===== config.mk =====
export PLATFORM = ihp-sg13g2
export DESIGN_NAME = operand_fetch
export DESIGN_NICKNAME = d
export VERILOG_FILES = /design/src/rtl/cpu_pkg.sv /design/src/rtl/operand_bypass.sv /design/src/rtl/operand_fetch.sv
export SDC_FILE = /design/constraint.sdc
export NUM_CORES = 1
export LEC_CHECK = 0
export ABC_AREA = 1
export BUFFER_PORTS_ARGS = -buffer_cell sg13g2_buf_2
export CORE_MARGIN = 18
export CORE_UTILIZATION = 50
export DETAILED_ROUTE_END_ITERATION = 10
export GPL_ROUTABILITY_DRIVEN = 0
export HOLD_SLACK_MARGIN = 0.1
export PLACE_DENSITY = 0.76
export SLEW_MARGIN = 40
export SYNTH_ARGS = -nofsm -noshare
export SYNTH_HDL_FRONTEND = slang
export SYNTH_SLANG_ARGS = --single-unit

===== constraint.sdc =====
create_clock -name clk -period 6 [get_ports clk]
set_clock_uncertainty 0.2 [all_clocks]
set_input_delay 0.9 -clock clk [delete_from_list [all_inputs] [get_ports clk]]
set_output_delay 0.9 -clock clk [all_outputs]
set_load 0.02 [all_outputs]

===== src/rtl/cpu_pkg.sv =====
// rtl/cpu_pkg.sv - shared widths, register indices and fetch descriptor type
package cpu_pkg;

    localparam int DATA_W = 8;
    localparam int REG_AW = 4;
    localparam int OP_W   = 5;

    localparam logic [REG_AW-1:0] REG_X  = 4'd0;
    localparam logic [REG_AW-1:0] REG_Y  = 4'd1;
    localparam logic [REG_AW-1:0] REG_Z  = 4'd2;
    localparam logic [REG_AW-1:0] REG_W  = 4'd3;
    localparam logic [REG_AW-1:0] REG_R0 = 4'd4;
    localparam logic [REG_AW-1:0] REG_R1 = 4'd5;
    localparam logic [REG_AW-1:0] REG_R2 = 4'd6;
    localparam logic [REG_AW-1:0] REG_R3 = 4'd7;
    localparam logic [REG_AW-1:0] REG_R4 = 4'd8;
    localparam logic [REG_AW-1:0] REG_R5 = 4'd9;
    localparam logic [REG_AW-1:0] REG_R6 = 4'd10;
    localparam logic [REG_AW-1:0] REG_R7 = 4'd11;
    localparam logic [REG_AW-1:0] REG_A  = 4'd12;
    localparam logic [REG_AW-1:0] REG_B  = 4'd13;
    localparam logic [REG_AW-1:0] REG_C  = 4'd14;
    localparam logic [REG_AW-1:0] REG_M  = 4'd15;

    typedef struct packed {
        logic [REG_AW-1:0] rs1;
        logic [REG_AW-1:0] rs2;
        logic [REG_AW-1:0] rd;
        logic              wr;
        logic [OP_W-1:0]   op;
    } fetch_desc_t;

    function automatic logic addr_hit(input logic en, input logic [REG_AW-1:0] a,
                                      input logic [REG_AW-1:0] b);
        return en && (a == b);
    endfunction

endpackage


===== src/rtl/operand_bypass.sv =====
// rtl/operand_bypass.sv - forwarding mux for one source operand
module operand_bypass
    import cpu_pkg::*;
(
    input  logic [REG_AW-1:0] rs,
    input  logic [DATA_W-1:0] rf_rdata,
    input  logic              wbq_en,
    input  logic [REG_AW-1:0] wbq_addr,
    input  logic [DATA_W-1:0] wbq_data,
    input  logic              wb_en,
    input  logic [REG_AW-1:0] wb_addr,
    input  logic [DATA_W-1:0] wb_data,
    output logic [DATA_W-1:0] pend_val,
    output logic [DATA_W-1:0] move_val
);

    // pend_val: contents as of the last edge; move_val also folds in this edge's write
    always_comb begin
        pend_val = addr_hit(wbq_en, wbq_addr, rs) ? wbq_data : rf_rdata;
        move_val = addr_hit(wb_en, wb_addr, rs) ? wb_data : pend_val;
    end

endmodule


===== src/rtl/operand_fetch.sv =====
// rtl/operand_fetch.sv - operand fetch stage with write-back forwarding
module operand_fetch
    import cpu_pkg::*;
(
    input  logic              clk,
    input  logic              reset,
    input  logic              flush,
    input  logic              in_valid,
    output logic              in_ready,
    input  logic [REG_AW-1:0] in_rs1,
    input  logic [REG_AW-1:0] in_rs2,
    input  logic [REG_AW-1:0] in_rd,
    input  logic              in_wr,
    input  logic [OP_W-1:0]   in_op,
    output logic [REG_AW-1:0] rf_raddr1,
    output logic [REG_AW-1:0] rf_raddr2,
    input  logic [DATA_W-1:0] rf_rdata1,
    input  logic [DATA_W-1:0] rf_rdata2,
    input  logic              wb_en,
    input  logic [REG_AW-1:0] wb_addr,
    input  logic [DATA_W-1:0] wb_data,
    output logic              out_valid,
    input  logic              out_ready,
    output logic [DATA_W-1:0] out_a,
    output logic [DATA_W-1:0] out_b,
    output logic [REG_AW-1:0] out_rd,
    output logic              out_wr,
    output logic [OP_W-1:0]   out_op
);

    fetch_desc_t       in_desc, pend_desc, out_desc;
    logic              pend_valid;
    logic              wbq_en;
    logic [REG_AW-1:0] wbq_addr;
    logic [DATA_W-1:0] wbq_data;
    logic [REG_AW-1:0] raddr1_q, raddr2_q;
    logic              out_free, accept, move, hold;
    logic [DATA_W-1:0] pend_a, pend_b, move_a, move_b;

    assign in_desc  = '{rs1: in_rs1, rs2: in_rs2, rd: in_rd, wr: in_wr, op: in_op};
    assign out_free = !out_valid || out_ready;
    assign in_ready = !pend_valid || out_free;
    assign accept   = in_valid && in_ready;
    assign move     = pend_valid && out_free;
    assign hold     = out_valid && !out_ready;

    // A stalled PEND keeps re-reading its sources so rf_rdata stays current
    always_comb begin
        rf_raddr1 = raddr1_q;
        rf_raddr2 = raddr2_q;
        if (accept) begin
            rf_raddr1 = in_rs1;
            rf_raddr2 = in_rs2;
        end else if (pend_valid) begin
            rf_raddr1 = pend_desc.rs1;
            rf_raddr2 = pend_desc.rs2;
        end
    end

    always_ff @(posedge clk or posedge reset) begin
        if (reset) begin
            raddr1_q <= '0;
            raddr2_q <= '0;
            wbq_en   <= 1'b0;
            wbq_addr <= '0;
            wbq_data <= '0;
        end else begin
            raddr1_q <= rf_raddr1;
            raddr2_q <= rf_raddr2;
            wbq_en   <= wb_en;
            wbq_addr <= wb_addr;
            wbq_data <= wb_data;
        end
    end

    operand_bypass u_bypass_a (
        .rs       (pend_desc.rs1),
        .rf_rdata (rf_rdata1),
        .wbq_en   (wbq_en),
        .wbq_addr (wbq_addr),
        .wbq_data (wbq_data),
        .wb_en    (wb_en),
        .wb_addr  (wb_addr),
        .wb_data  (wb_data),
        .pend_val (pend_a),
        .move_val (move_a)
    );

    operand_bypass u_bypass_b (
        .rs       (pend_desc.rs2),
        .rf_rdata (rf_rdata2),
        .wbq_en   (wbq_en),
        .wbq_addr (wbq_addr),
        .wbq_data (wbq_data),
        .wb_en    (wb_en),
        .wb_addr  (wb_addr),
        .wb_data  (wb_data),
        .pend_val (pend_b),
        .move_val (move_b)
    );

    always_ff @(posedge clk or posedge reset) begin
        if (reset) begin
            pend_valid <= 1'b0;
            pend_desc  <= '0;
        end else begin
            if (accept)
                pend_desc <= in_desc;
            if (flush)
                pend_valid <= 1'b0;
            else if (accept)
                pend_valid <= 1'b1;
            else if (move)
                pend_valid <= 1'b0;
        end
    end

    always_ff @(posedge clk or posedge reset) begin
        if (reset) begin
            out_valid <= 1'b0;
            out_desc  <= '0;
            out_a     <= '0;
            out_b     <= '0;
        end else begin
            if (flush)
                out_valid <= 1'b0;
            else if (out_free)
                out_valid <= pend_valid;
            if (move) begin
                out_desc <= pend_desc;
                out_a    <= move_a;
                out_b    <= move_b;
            end else if (hold) begin
                // Snoop write-back while the consumer is stalled
                if (addr_hit(wb_en, wb_addr, out_desc.rs1))
                    out_a <= wb_data;
                if (addr_hit(wb_en, wb_addr, out_desc.rs2))
                    out_b <= wb_data;
            end
        end
    end

    assign out_rd = out_desc.rd;
    assign out_wr = out_desc.wr;
    assign out_op = out_desc.op;

    logic unused_pend;
    assign unused_pend = ^{pend_a, pend_b};

endmodule


# Word level (Yosys, flattened, before mapping)
# Cells that the tools add are included.
# word_totals
ff_bits	75
latchBits	0
ramBits	0
rom_bits	0
in_bits	52
out_inout_bits	36
word_cells	65
memories	0
# op_classes
addsub	0
n_mul	0
div	0
magnitude_cmp	0
n_eq_ne	6
n_shift	0
muxes	19
bitwise	0
reduce_logical	21
# ops
operator	n
$mux W8	10
$eq A4 B4 Y1	6
$mux W4	4
$logic_and A1 B1 Y1	9
$reduce_bool A2 Y1	4
$mux W1	5
$reduce_and A2 Y1	2
$logic_not A1 Y1	3
$reduce_bool A3 Y1	1
$logic_or A1 B1 Y1	2

# Depth between registers and ports, before layout
# Gate-level depths: netlist (run 1).
# depth
depth_word	6
mapped_depth	9
mapped_depth_nobuf	9

# Modules after synthesis
# Synthesis (run 1) repeated with hierarchy kept, for this count alone.
# unflattened
cells_unflattened	481
area_unflattened_um2	7244.8
# modules_own_cells
mod	instances	cells_per_inst	area_per_inst_um2	seq_area_each_um2
operand_fetch	1	301	5797.0	3674.2
operand_bypass	2	90	723.9	0.0

# Worst setup path before layout (run 1)
# No wires, ideal clock.
# synth_path
path_kind	input to output
start	in out_ready
end	out rf_raddr1[0]
t_arrival_ps	1698
required_ps	4900
slack_ps	3202
cell_stages	6
path_buffers	1
cell_sequence	inv_2 > nand3_1 > nand2_1 > inv_2 > buf_2 > o21ai_1
# synth_via
elab_chain_len	4
# synth_lines
element	line_no	source
from (decl)	operand_fetch.sv:23	input logic out_ready,
$logic_or A1 B1 Y1	operand_fetch.sv:41	assign out_free = !out_valid || out_ready;
$logic_or A1 B1 Y1	operand_fetch.sv:42	assign in_ready = !pend_valid || out_free;
named net in_ready	operand_fetch.sv:9	output logic in_ready,
$logic_and A1 B1 Y1	operand_fetch.sv:43	assign accept = in_valid && in_ready;
$mux W4	operand_fetch.sv:51	if (accept) begin
to (decl)	operand_fetch.sv:15	output logic [REG_AW-1:0] rf_raddr1,
# The timed path passes the listed nets, and every way through them passes these cells.

# Worst setup path after layout (run 1)
# layout_path
start	in out_ready
end	out rf_raddr1[2]
# layout_via
elab_chain_len	4
# layout_lines
element	line_no
$logic_or A1 B1 Y1	operand_fetch.sv:41
$logic_or A1 B1 Y1	operand_fetch.sv:42
$logic_and A1 B1 Y1	operand_fetch.sv:43
$mux W4	operand_fetch.sv:51
# Every way passes these cells.

==> run metrics, run 1 <==
largest net degree at the start of global routing 17; routed vias/inst 5.54; most common cell after layout, fill and taps aside nand2_1; violations in the final reports max-fanout violations; Fillers 657; via count of the first global-routing pass 3060; number of setup violations in the final report 0; reg-to-reg critical path startpoint pend_valid$_DFFE_PP0P_; aggregate routed wire length 12000 um; number of instances in the synthesized netlist 399; maximum buffer depth of the clock tree 2; biggest area contributors in the synthesized netlist dfrbpq_1 56%, nand2_1 10%, o21ai_1 5.0%; reg2reg setup slack 4.38 ns; # nets final 573; number of buffers added by the clock tree synthesis step 17; most frequent cells in the layout 94 x nand2_1, 87 x buf_2, 75 x dfrbpq_1, 36 x o21ai_1, 34 x nor2_1; area overhead of the layout relative to synthesis 20.3%; setup TNS 0 ns; number of max-fanout violations in the final report 1; n_taps 0; highest metal layer with signal wires Metal4; Diodes inserted 0; maximum ir drop on the vdd rail 2.56 mV; antenna violations before repair 0; result of the run finished, violations left; depth of the CTS H-tree 4; largest area contributor in the netlist dfrbpq_1; crit share post-route 49.0%; net count after synthesis 451; number of DRC violations after detailed routing 0; routed wirelength normalized by instance count 23.0 um; count of clock tree sinks 75; clock latency reported for the late side of the worst-skew pair 0.33 ns; initial standard-cell utilization of the core 52.3%; Startpoint Class primary input; cell depth of the worst min-delay path 2; part of the Yosys area used for sequential elements 56.3%; r2r endpoint pend_desc[3]$_DFFE_PP0P_; Final Hold Fails 0; power density over the cells 162 nW/um2; hold path start pend_desc[9]$_DFFE_PP0P_; horizontal extent of the die 150 um; critical path data required time 4.90 ns; fraction of final layout cells with drive strength greater than 1 23.7%; CP arrival 1.84 ns; average cell area after synthesis 16.4 um2; top-level port count 88; cells on worst reg2reg path 6; clock tree from TritonCTS built; number of rows created at floorplan 29; remaining number of nets flagged by the antenna check after routing 0; quantity of I/O buffers inserted on ports 87; remaining global-route overflow 0; relative slew slack 90.4%; overall via count from detail_route 2904; hold worst-path end pend_desc[9]$_DFFE_PP0P_; worst hold-check path type reg -> reg; Pins Over Slew Limit 0; All-Layer GR Usage 7.51%; count of instances resized after the clock tree is built 0; Period minus WS final 2.94 ns; Root Driver buf_4; clock input transition at the sequential cells of the worst setup and hold paths 0.03 ns; Metal4 wire length 166 um; pin slew with the least headroom to its limit 0.240 ns; static leakage power 335 nW; worst hold slack across all endpoints 0.0943 ns; DR pass1 iterations 4; unrepaired setup endpoints after global routing false; Detailed Place HPWL 9660 um; number of storage elements in the synthesis netlist 75; area share of the leading cell type in the synthesized netlist 56.3%; post-synthesis cell type count 23; highest achievable clock rate 340 MHz; placeable core region 12500 um2; wire length of the first global-routing pass 18700 um; top fanout value on the critical path 7; CP Capture Type output pin; post-route Metal2 wirelength 6270 um; max-capacitance violation count 0; routed wire length on Metal3 5600 um; total power consumption of the routed design 1.27 mW; area of the mapped netlist 6530 um2; Synth Warn # 1; Crit Path Category in -> out; height of the die 150 um; die area 22600 um2; initial drt markers 91
per-layer routing:
layer   up-vias  global-route usage [%]
Metal5        -                       0
Metal4        0                       0
Metal3       31                    12.5
Metal2     1281                    18.1
Metal1     1592                       -
critical path, cell delays in order:
cell     delay [ns]
buf_2          0.06
inv_2          0.03
nand3_1        0.07
nand2_1        0.09
inv_2          0.08
buf_1          0.15
buf_1          0.16
nand2_1        0.10
o21ai_1        0.07
buf_2          0.13
synthesized netlist by cell type (all sizes together):
library cell   n
o21ai         36
a22oi          1
nand3         30
buf           21
nand2b         8
mux2          14
inv           32
a21oi         17
xor2          10
dfrbpq        75
nor3          12
xnor2          3
nor2b          4
nor2          37
nand2         99
power by group:
group / total, mW / internal (mW) / switching, mW
Clock: 0.332 / 0.203 / 0.129
Sequential: 0.769 / 0.746 / 0.0227
Combinational: 0.172 / 0.0766 / 0.0958
Total: 1.27 / 1.03 / 0.247
flip-flops by register name, summed over array words and instances (netlist names), 4 cells and up:
name and count:
out_rd 4, out_a 8, out_desc 8, out_b 8, pend_desc 18, out_op 5, raddr2_q 4, wbq_addr 4
wbq_data 8, raddr1_q 4
cells by family (layout without fill, tap and decap cells):
family	Yosys count	after routing	share of synthesized area, %
xor gates and xnor gates	13	13	2.89
AOI/OAI and AO/OA	54	54	7.62
DFF	75	75	56.3
buffers and inverters	53	178	6.12
and+or+nand+nor	190	190	23.2
muxes	14	14	3.89
final cells by class:
type / instances / area, um2 / share of cell area (%)
flip-flops and latches: 75 / 3670 / 46.8
multi-input cells: 271 / 2450 / 31.3
repair buffers: 124 / 1090 / 13.9
clock buffers: 17 / 392 / 4.99
inverters: 32 / 209 / 2.66
clock inverters: 5 / 27.2 / 0.347
metrics by stage:
step | setup slack [ns] | cells | utilization, % | cell area, um2
floorplan | 3.20 | 399 | - | 6530
global placement | 3.16 | 498 | 59.1 | 7360
detailed placement | 3.06 | 498 | 59.1 | 7360
CTS | 3.05 | 524 | 62.9 | 7850
finish | 3.06 | 524 | 62.9 | 7850
global route | 2.94 | 524 | 62.9 | 7850
how the worst max path moves through the flow:
stage	startpoint	end	slack, ns
after floorplan	out_ready	rf_raddr1[0]	3.20
after global placement	out_ready	rf_raddr1[2]	3.16
after detailed placement	out_ready	rf_raddr1[2]	3.06
after CTS	out_ready	rf_raddr1[2]	3.05
after global routing	out_ready	rf_raddr1[2]	2.94
final	out_ready	rf_raddr1[2]	3.06
repair_timing:
item / CTS / global route
hold endpoints to repair: 4 / 0
setup buffers: 0 / 0
hold buffers: 4 / 0
Note: power is estimated with default switching activity, not from simulation.
==> run 2: changes to the inputs <==
clock period = 2.9 ns   (was 6 ns; I/O delays follow)
==> run metrics, run 2 (same netlist as run 1, synthesis figures left out) <==
result of the run finished, violations left; violations in the final reports max-fanout violations; Fillers 603; area overhead of the layout relative to synthesis 28.2%; maximum buffer depth of the clock tree 2; worst hold-check path type reg -> reg; wire length of the first global-routing pass 20300 um; most frequent cells in the layout 94 x nand2_1, 88 x buf_2, 75 x dfrbpq_1, 36 x o21ai_1, 36 x dlygate4sd3_1; quantity of I/O buffers inserted on ports 87; count of instances resized after the clock tree is built 0; Root Driver buf_4; overall via count from detail_route 3080; setup TNS 0 ns; initial standard-cell utilization of the core 52.3%; utilization of the core after routing 67.1%; Post-CTS Setup Repair Bufs 0; depth of the CTS H-tree 4; number of setup violations in the final report 0; remaining global-route overflow 0; remaining number of nets flagged by the antenna check after routing 0; critical path data required time 2.27 ns; height of the die 150 um; Diodes inserted 0; initial drt markers 159; CP arrival 1.80 ns; Largest register FFs 18; Crit Path Category in -> out; most common cell after layout, fill and taps aside nand2_1; DR pass1 iterations 4; routed vias/inst 5.55; clock tree from TritonCTS built; count of clock tree sinks 75; die area 22600 um2; clock input transition at the sequential cells of the worst setup and hold paths 0.03 ns; Final Hold Fails 0; relative slew slack 88.3%; horizontal extent of the die 150 um; number of rows created at floorplan 29; top-level port count 88; pin slew with the least headroom to its limit 0.292 ns; CP Capture Type output pin; maximum ir drop on the vdd rail 7.09 mV; worst hold slack across all endpoints 0.101 ns; All-Layer GR Usage 8.14%; static leakage power 319 nW; placeable core region 12500 um2; unrepaired setup endpoints after global routing false; antenna violations before repair 0; fraction of final layout cells with drive strength greater than 1 22.5%; Startpoint Class primary input; number of DRC violations after detailed routing 0; highest achievable clock rate 410 MHz; crit share post-route 84.0%; n_taps 0; power density over the cells 319 nW/um2; number of max-fanout violations in the final report 1; Period minus WS final 2.44 ns; top fanout value on the critical path 8; number of buffers added by the clock tree synthesis step 17; max-capacitance violation count 0; aggregate routed wire length 12900 um; # nets final 604; largest net degree at the start of global routing 17; Pins Over Slew Limit 0; largest register by flop count pend_desc; clock latency reported for the late side of the worst-skew pair 0.33 ns; Detailed Place HPWL 9780 um; via count of the first global-routing pass 3200; routed wirelength normalized by instance count 23.2 um
-- run 2: cell type report --
class	count	area, um2	share of cell area [%]
Multi-Input combinational cell	271	2450	29.3
Clock inverter	5	27.2	0.325
Clock buffer	17	392	4.68
Inverter	32	209	2.49
Timing Repair Buffer	155	1610	19.3
Sequential cell	75	3670	43.9
-- run 2: power breakdown --
part / internal (mW) / total (mW) / switching, mW
Sequential: 1.54 / 1.59 / 0.0478
Clock: 0.421 / 0.691 / 0.270
Combinational: 0.181 / 0.386 / 0.205
-- run 2: worst paths after layout --
path                                            end  slack (ns)  depth (start not counted)                   start
max                                    rf_raddr2[2]        0.46                          9                in_valid
min                            out_a[0]$_DFFE_PP0P_        0.10                          2    out_a[0]$_DFFE_PP0P_
max reg2reg                pend_desc[2]$_DFFE_PP0P_        1.35                          5  pend_valid$_DFFE_PP0P_
min reg2reg                    out_a[0]$_DFFE_PP0P_        0.10                          2    out_a[0]$_DFFE_PP0P_
max in group asynchronous    pend_valid$_DFFE_PP0P_        1.55                          5                   reset
min in group asynchronous     out_op[0]$_DFFE_PP0P_        0.23                          2                   reset
-- run 2: what timing repair did --
| action | CTS | global route |
|---|---|---|
| setup endpoints to repair | 0 | 0 |
| hold endpoints to repair | 43 | 0 |
| hold buffers | 36 | 0 |
-- run 2: worst max-delay path, stage by stage --
cell and delay, ns:
dlygate4sd3_1 0.34, buf_2 0.08, nand2_1 0.17, inv_2 0.08, buf_1 0.17, buf_1 0.20
nand2_1 0.11, o21ai_1 0.07, buf_2 0.13
-- run 2: per-layer routing --
| layer | vias to the layer above | global-route usage, % | wire length, um |
|---|---|---|---|
| Metal1 | 1660 | - | - |
| Metal2 | 1353 | 20.4 | 6750 |
| Metal3 | 67 | 12.9 | 5680 |
| Metal4 | 0 | 0 | 425 |
| Metal5 | - | 0 | 0 |
-- run 2: through the flow --
step                      std cells  cell area [um2]  worst slack (ns)  power, mW
after floorplan                 399             6530             0.753       1.82
after global placement          497             7360             0.838       1.94
after detailed placement        497             7360             0.750       1.95
after CTS                       555             8370             0.490       2.69
after global routing            555             8370             0.285       2.77
final                           555             8370             0.463       2.67
==> run 3: changes to the inputs <==
CORE_UTILIZATION = 49   (was 50)
PLACE_DENSITY = 0.78   (was 0.76)
clock period = 2.2 ns   (was 2.9 ns; I/O delays follow)
==> run metrics, run 3 (same netlist as run 1, synthesis figures left out) <==
result of the run finished, violations left; violations in the final reports max-fanout violations; number of standard cells in the final layout excluding fillers 580; routed wirelength normalized by instance count 22.9 um; Metal2 Usage GRT 20.9%; Fillers 641; Most Used Layer, Global Route Metal2; pin slew with the least headroom to its limit 0.321 ns; DR pass1 iterations 4; Metal3 global-route usage 12.7%; hold worst-path end pend_desc[5]$_DFFE_PP0P_; clock latency reported for the late side of the worst-skew pair 0.33 ns; Period minus WS final 1.99 ns; Diodes inserted 0; hold path start pend_desc[5]$_DFFE_PP0P_; CP Capture Type output pin; relative slew slack 87.2%; number of buffers added by the clock tree synthesis step 17; setup TNS 0 ns; maximum ir drop on the vdd rail 8.41 mV; power density over the cells 406 nW/um2; die area 22900 um2; count of clock tree sinks 75; area overhead of the layout relative to synthesis 33.8%; fraction of final layout cells with drive strength greater than 1 21.6%; number of setup violations in the final report 0; depth of the CTS H-tree 4; worst hold slack across all endpoints 0.101 ns; Detailed Place HPWL 9860 um; crit share post-route 90.7%; max-capacitance violation count 0; Root Driver buf_4; Crit Path Category in -> out; number of rows created at floorplan 30; largest net degree at the start of global routing 17; quantity of I/O buffers inserted on ports 87; highest achievable clock rate 501 MHz; largest register by flop count pend_desc; cell depth of the worst min-delay path 2; clock tree from TritonCTS built; antenna violations before repair 0; top fanout value on the critical path 8; All-Layer GR Usage 8.14%; n_taps 0; reg2reg setup slack 0.38 ns; horizontal extent of the die 151 um; Startpoint Class primary input; via count of the first global-routing pass 3324; remaining number of nets flagged by the antenna check after routing 0; Post-CTS Setup Repair Bufs 0; r2r endpoint pend_desc[4]$_DFFE_PP0P_; CP arrival 1.46 ns; unrepaired setup endpoints after global routing false; placeable core region 13000 um2; initial standard-cell utilization of the core 50.2%; critical path data required time 1.67 ns; Metal4 global-route usage 0%; top-level port count 88; initial drt markers 140; most frequent cells in the layout 93 x nand2_1, 87 x buf_2, 75 x dfrbpq_1, 56 x dlygate4sd3_1, 37 x buf_1; number of DRC violations after detailed routing 0; overall via count from detail_route 3195; Final Hold Fails 0; Pins Over Slew Limit 0; aggregate routed wire length 13300 um; Largest register FFs 18; combined area of the multi-input logic cells 2460 um2; worst hold-check path type reg -> reg; cells on worst reg2reg path 6; height of the die 151 um; # nets final 629; remaining global-route overflow 0; reg-to-reg critical path startpoint pend_valid$_DFFE_PP0P_; most common cell after layout, fill and taps aside nand2_1; wire length of the first global-routing pass 21700 um; maximum buffer depth of the clock tree 2; placed cell count 502; static leakage power 331 nW; number of max-fanout violations in the final report 1; routed vias/inst 5.51; clock input transition at the sequential cells of the worst setup and hold paths 0.03 ns; area used by sequential logic in the layout 3670 um2
==> run 3: cell types whose count changed in the layout (fill, tap and decap cells not counted), sizes merged <==
cell         before  now
buf             136  141
dlygate4sd3      36   56
==> run 3: critical path, cell delays in order <==
cell           delay [ns]
dlygate4sd3_1        0.35
buf_2                0.09
nand2_2              0.11
inv_2                0.08
buf_1                0.17
nand2_1              0.11
o21ai_1              0.07
buf_2                0.13
==> run 3: area by class of cell <==
class | count | area share (%)
Sequential cell | 75 | 42.1
Timing Repair Buffer | 180 | 22.6
Inverter | 32 | 2.39
Clock buffer | 17 | 4.49
Clock inverter | 5 | 0.312
Multi-Input combinational cell | 271 | 28.1
==> run 3: how the worst max path moves through the flow <==
stage / start / endpoint / slack, ns / depth (start not counted)
final: in_valid / rf_raddr2[2] / 0.21 / 8
after global routing: in_valid / rf_raddr2[2] / 0.09 / 8
after CTS: in_valid / rf_raddr1[2] / 0.16 / 8
after detailed placement: out_ready / rf_raddr2[2] / 0.40 / 9
after global placement: out_ready / rf_raddr1[1] / 0.49 / 9
after floorplan: reset / out_a[0]$_DFFE_PP0P_ / 0.16 / 1
==> run 3: timing repair <==
action	4_1_cts	5_1_grt
endpoints found under the setup margin	0	1
hold buffers	56	0
hold endpoints to repair	61	0
gates resized for setup	0	1
==> run 3: metal layers <==
metal | wire, um | part of all wire, %
Metal2 | 7350 | 55
Metal3 | 5760 | 43
Metal4 | 152 | 1.1
Metal5 | 0 | 0
==> run 3: through the flow <==
stage / setup slack [ns] / instance area (um2) / utilization, % / power (mW)
6_report: 0.205 / 8730 / 67.1 / 3.54
5_1_grt: 0.0876 / 8730 / 67.1 / 3.68
4_1_cts: 0.156 / 8730 / 67.1 / 3.56
3_5_place_dp: 0.402 / 7390 / 56.8 / 2.58
3_3_place_gp: 0.493 / 7390 / 56.8 / 2.56
2_1_floorplan: 0.158 / 6530 / - / 2.40
==> run 3: report_power, final <==
group | switching (mW) | internal, mW
sequential | 0.0643 | 2.03
combinational | 0.278 | 0.260
clock | 0.352 | 0.554
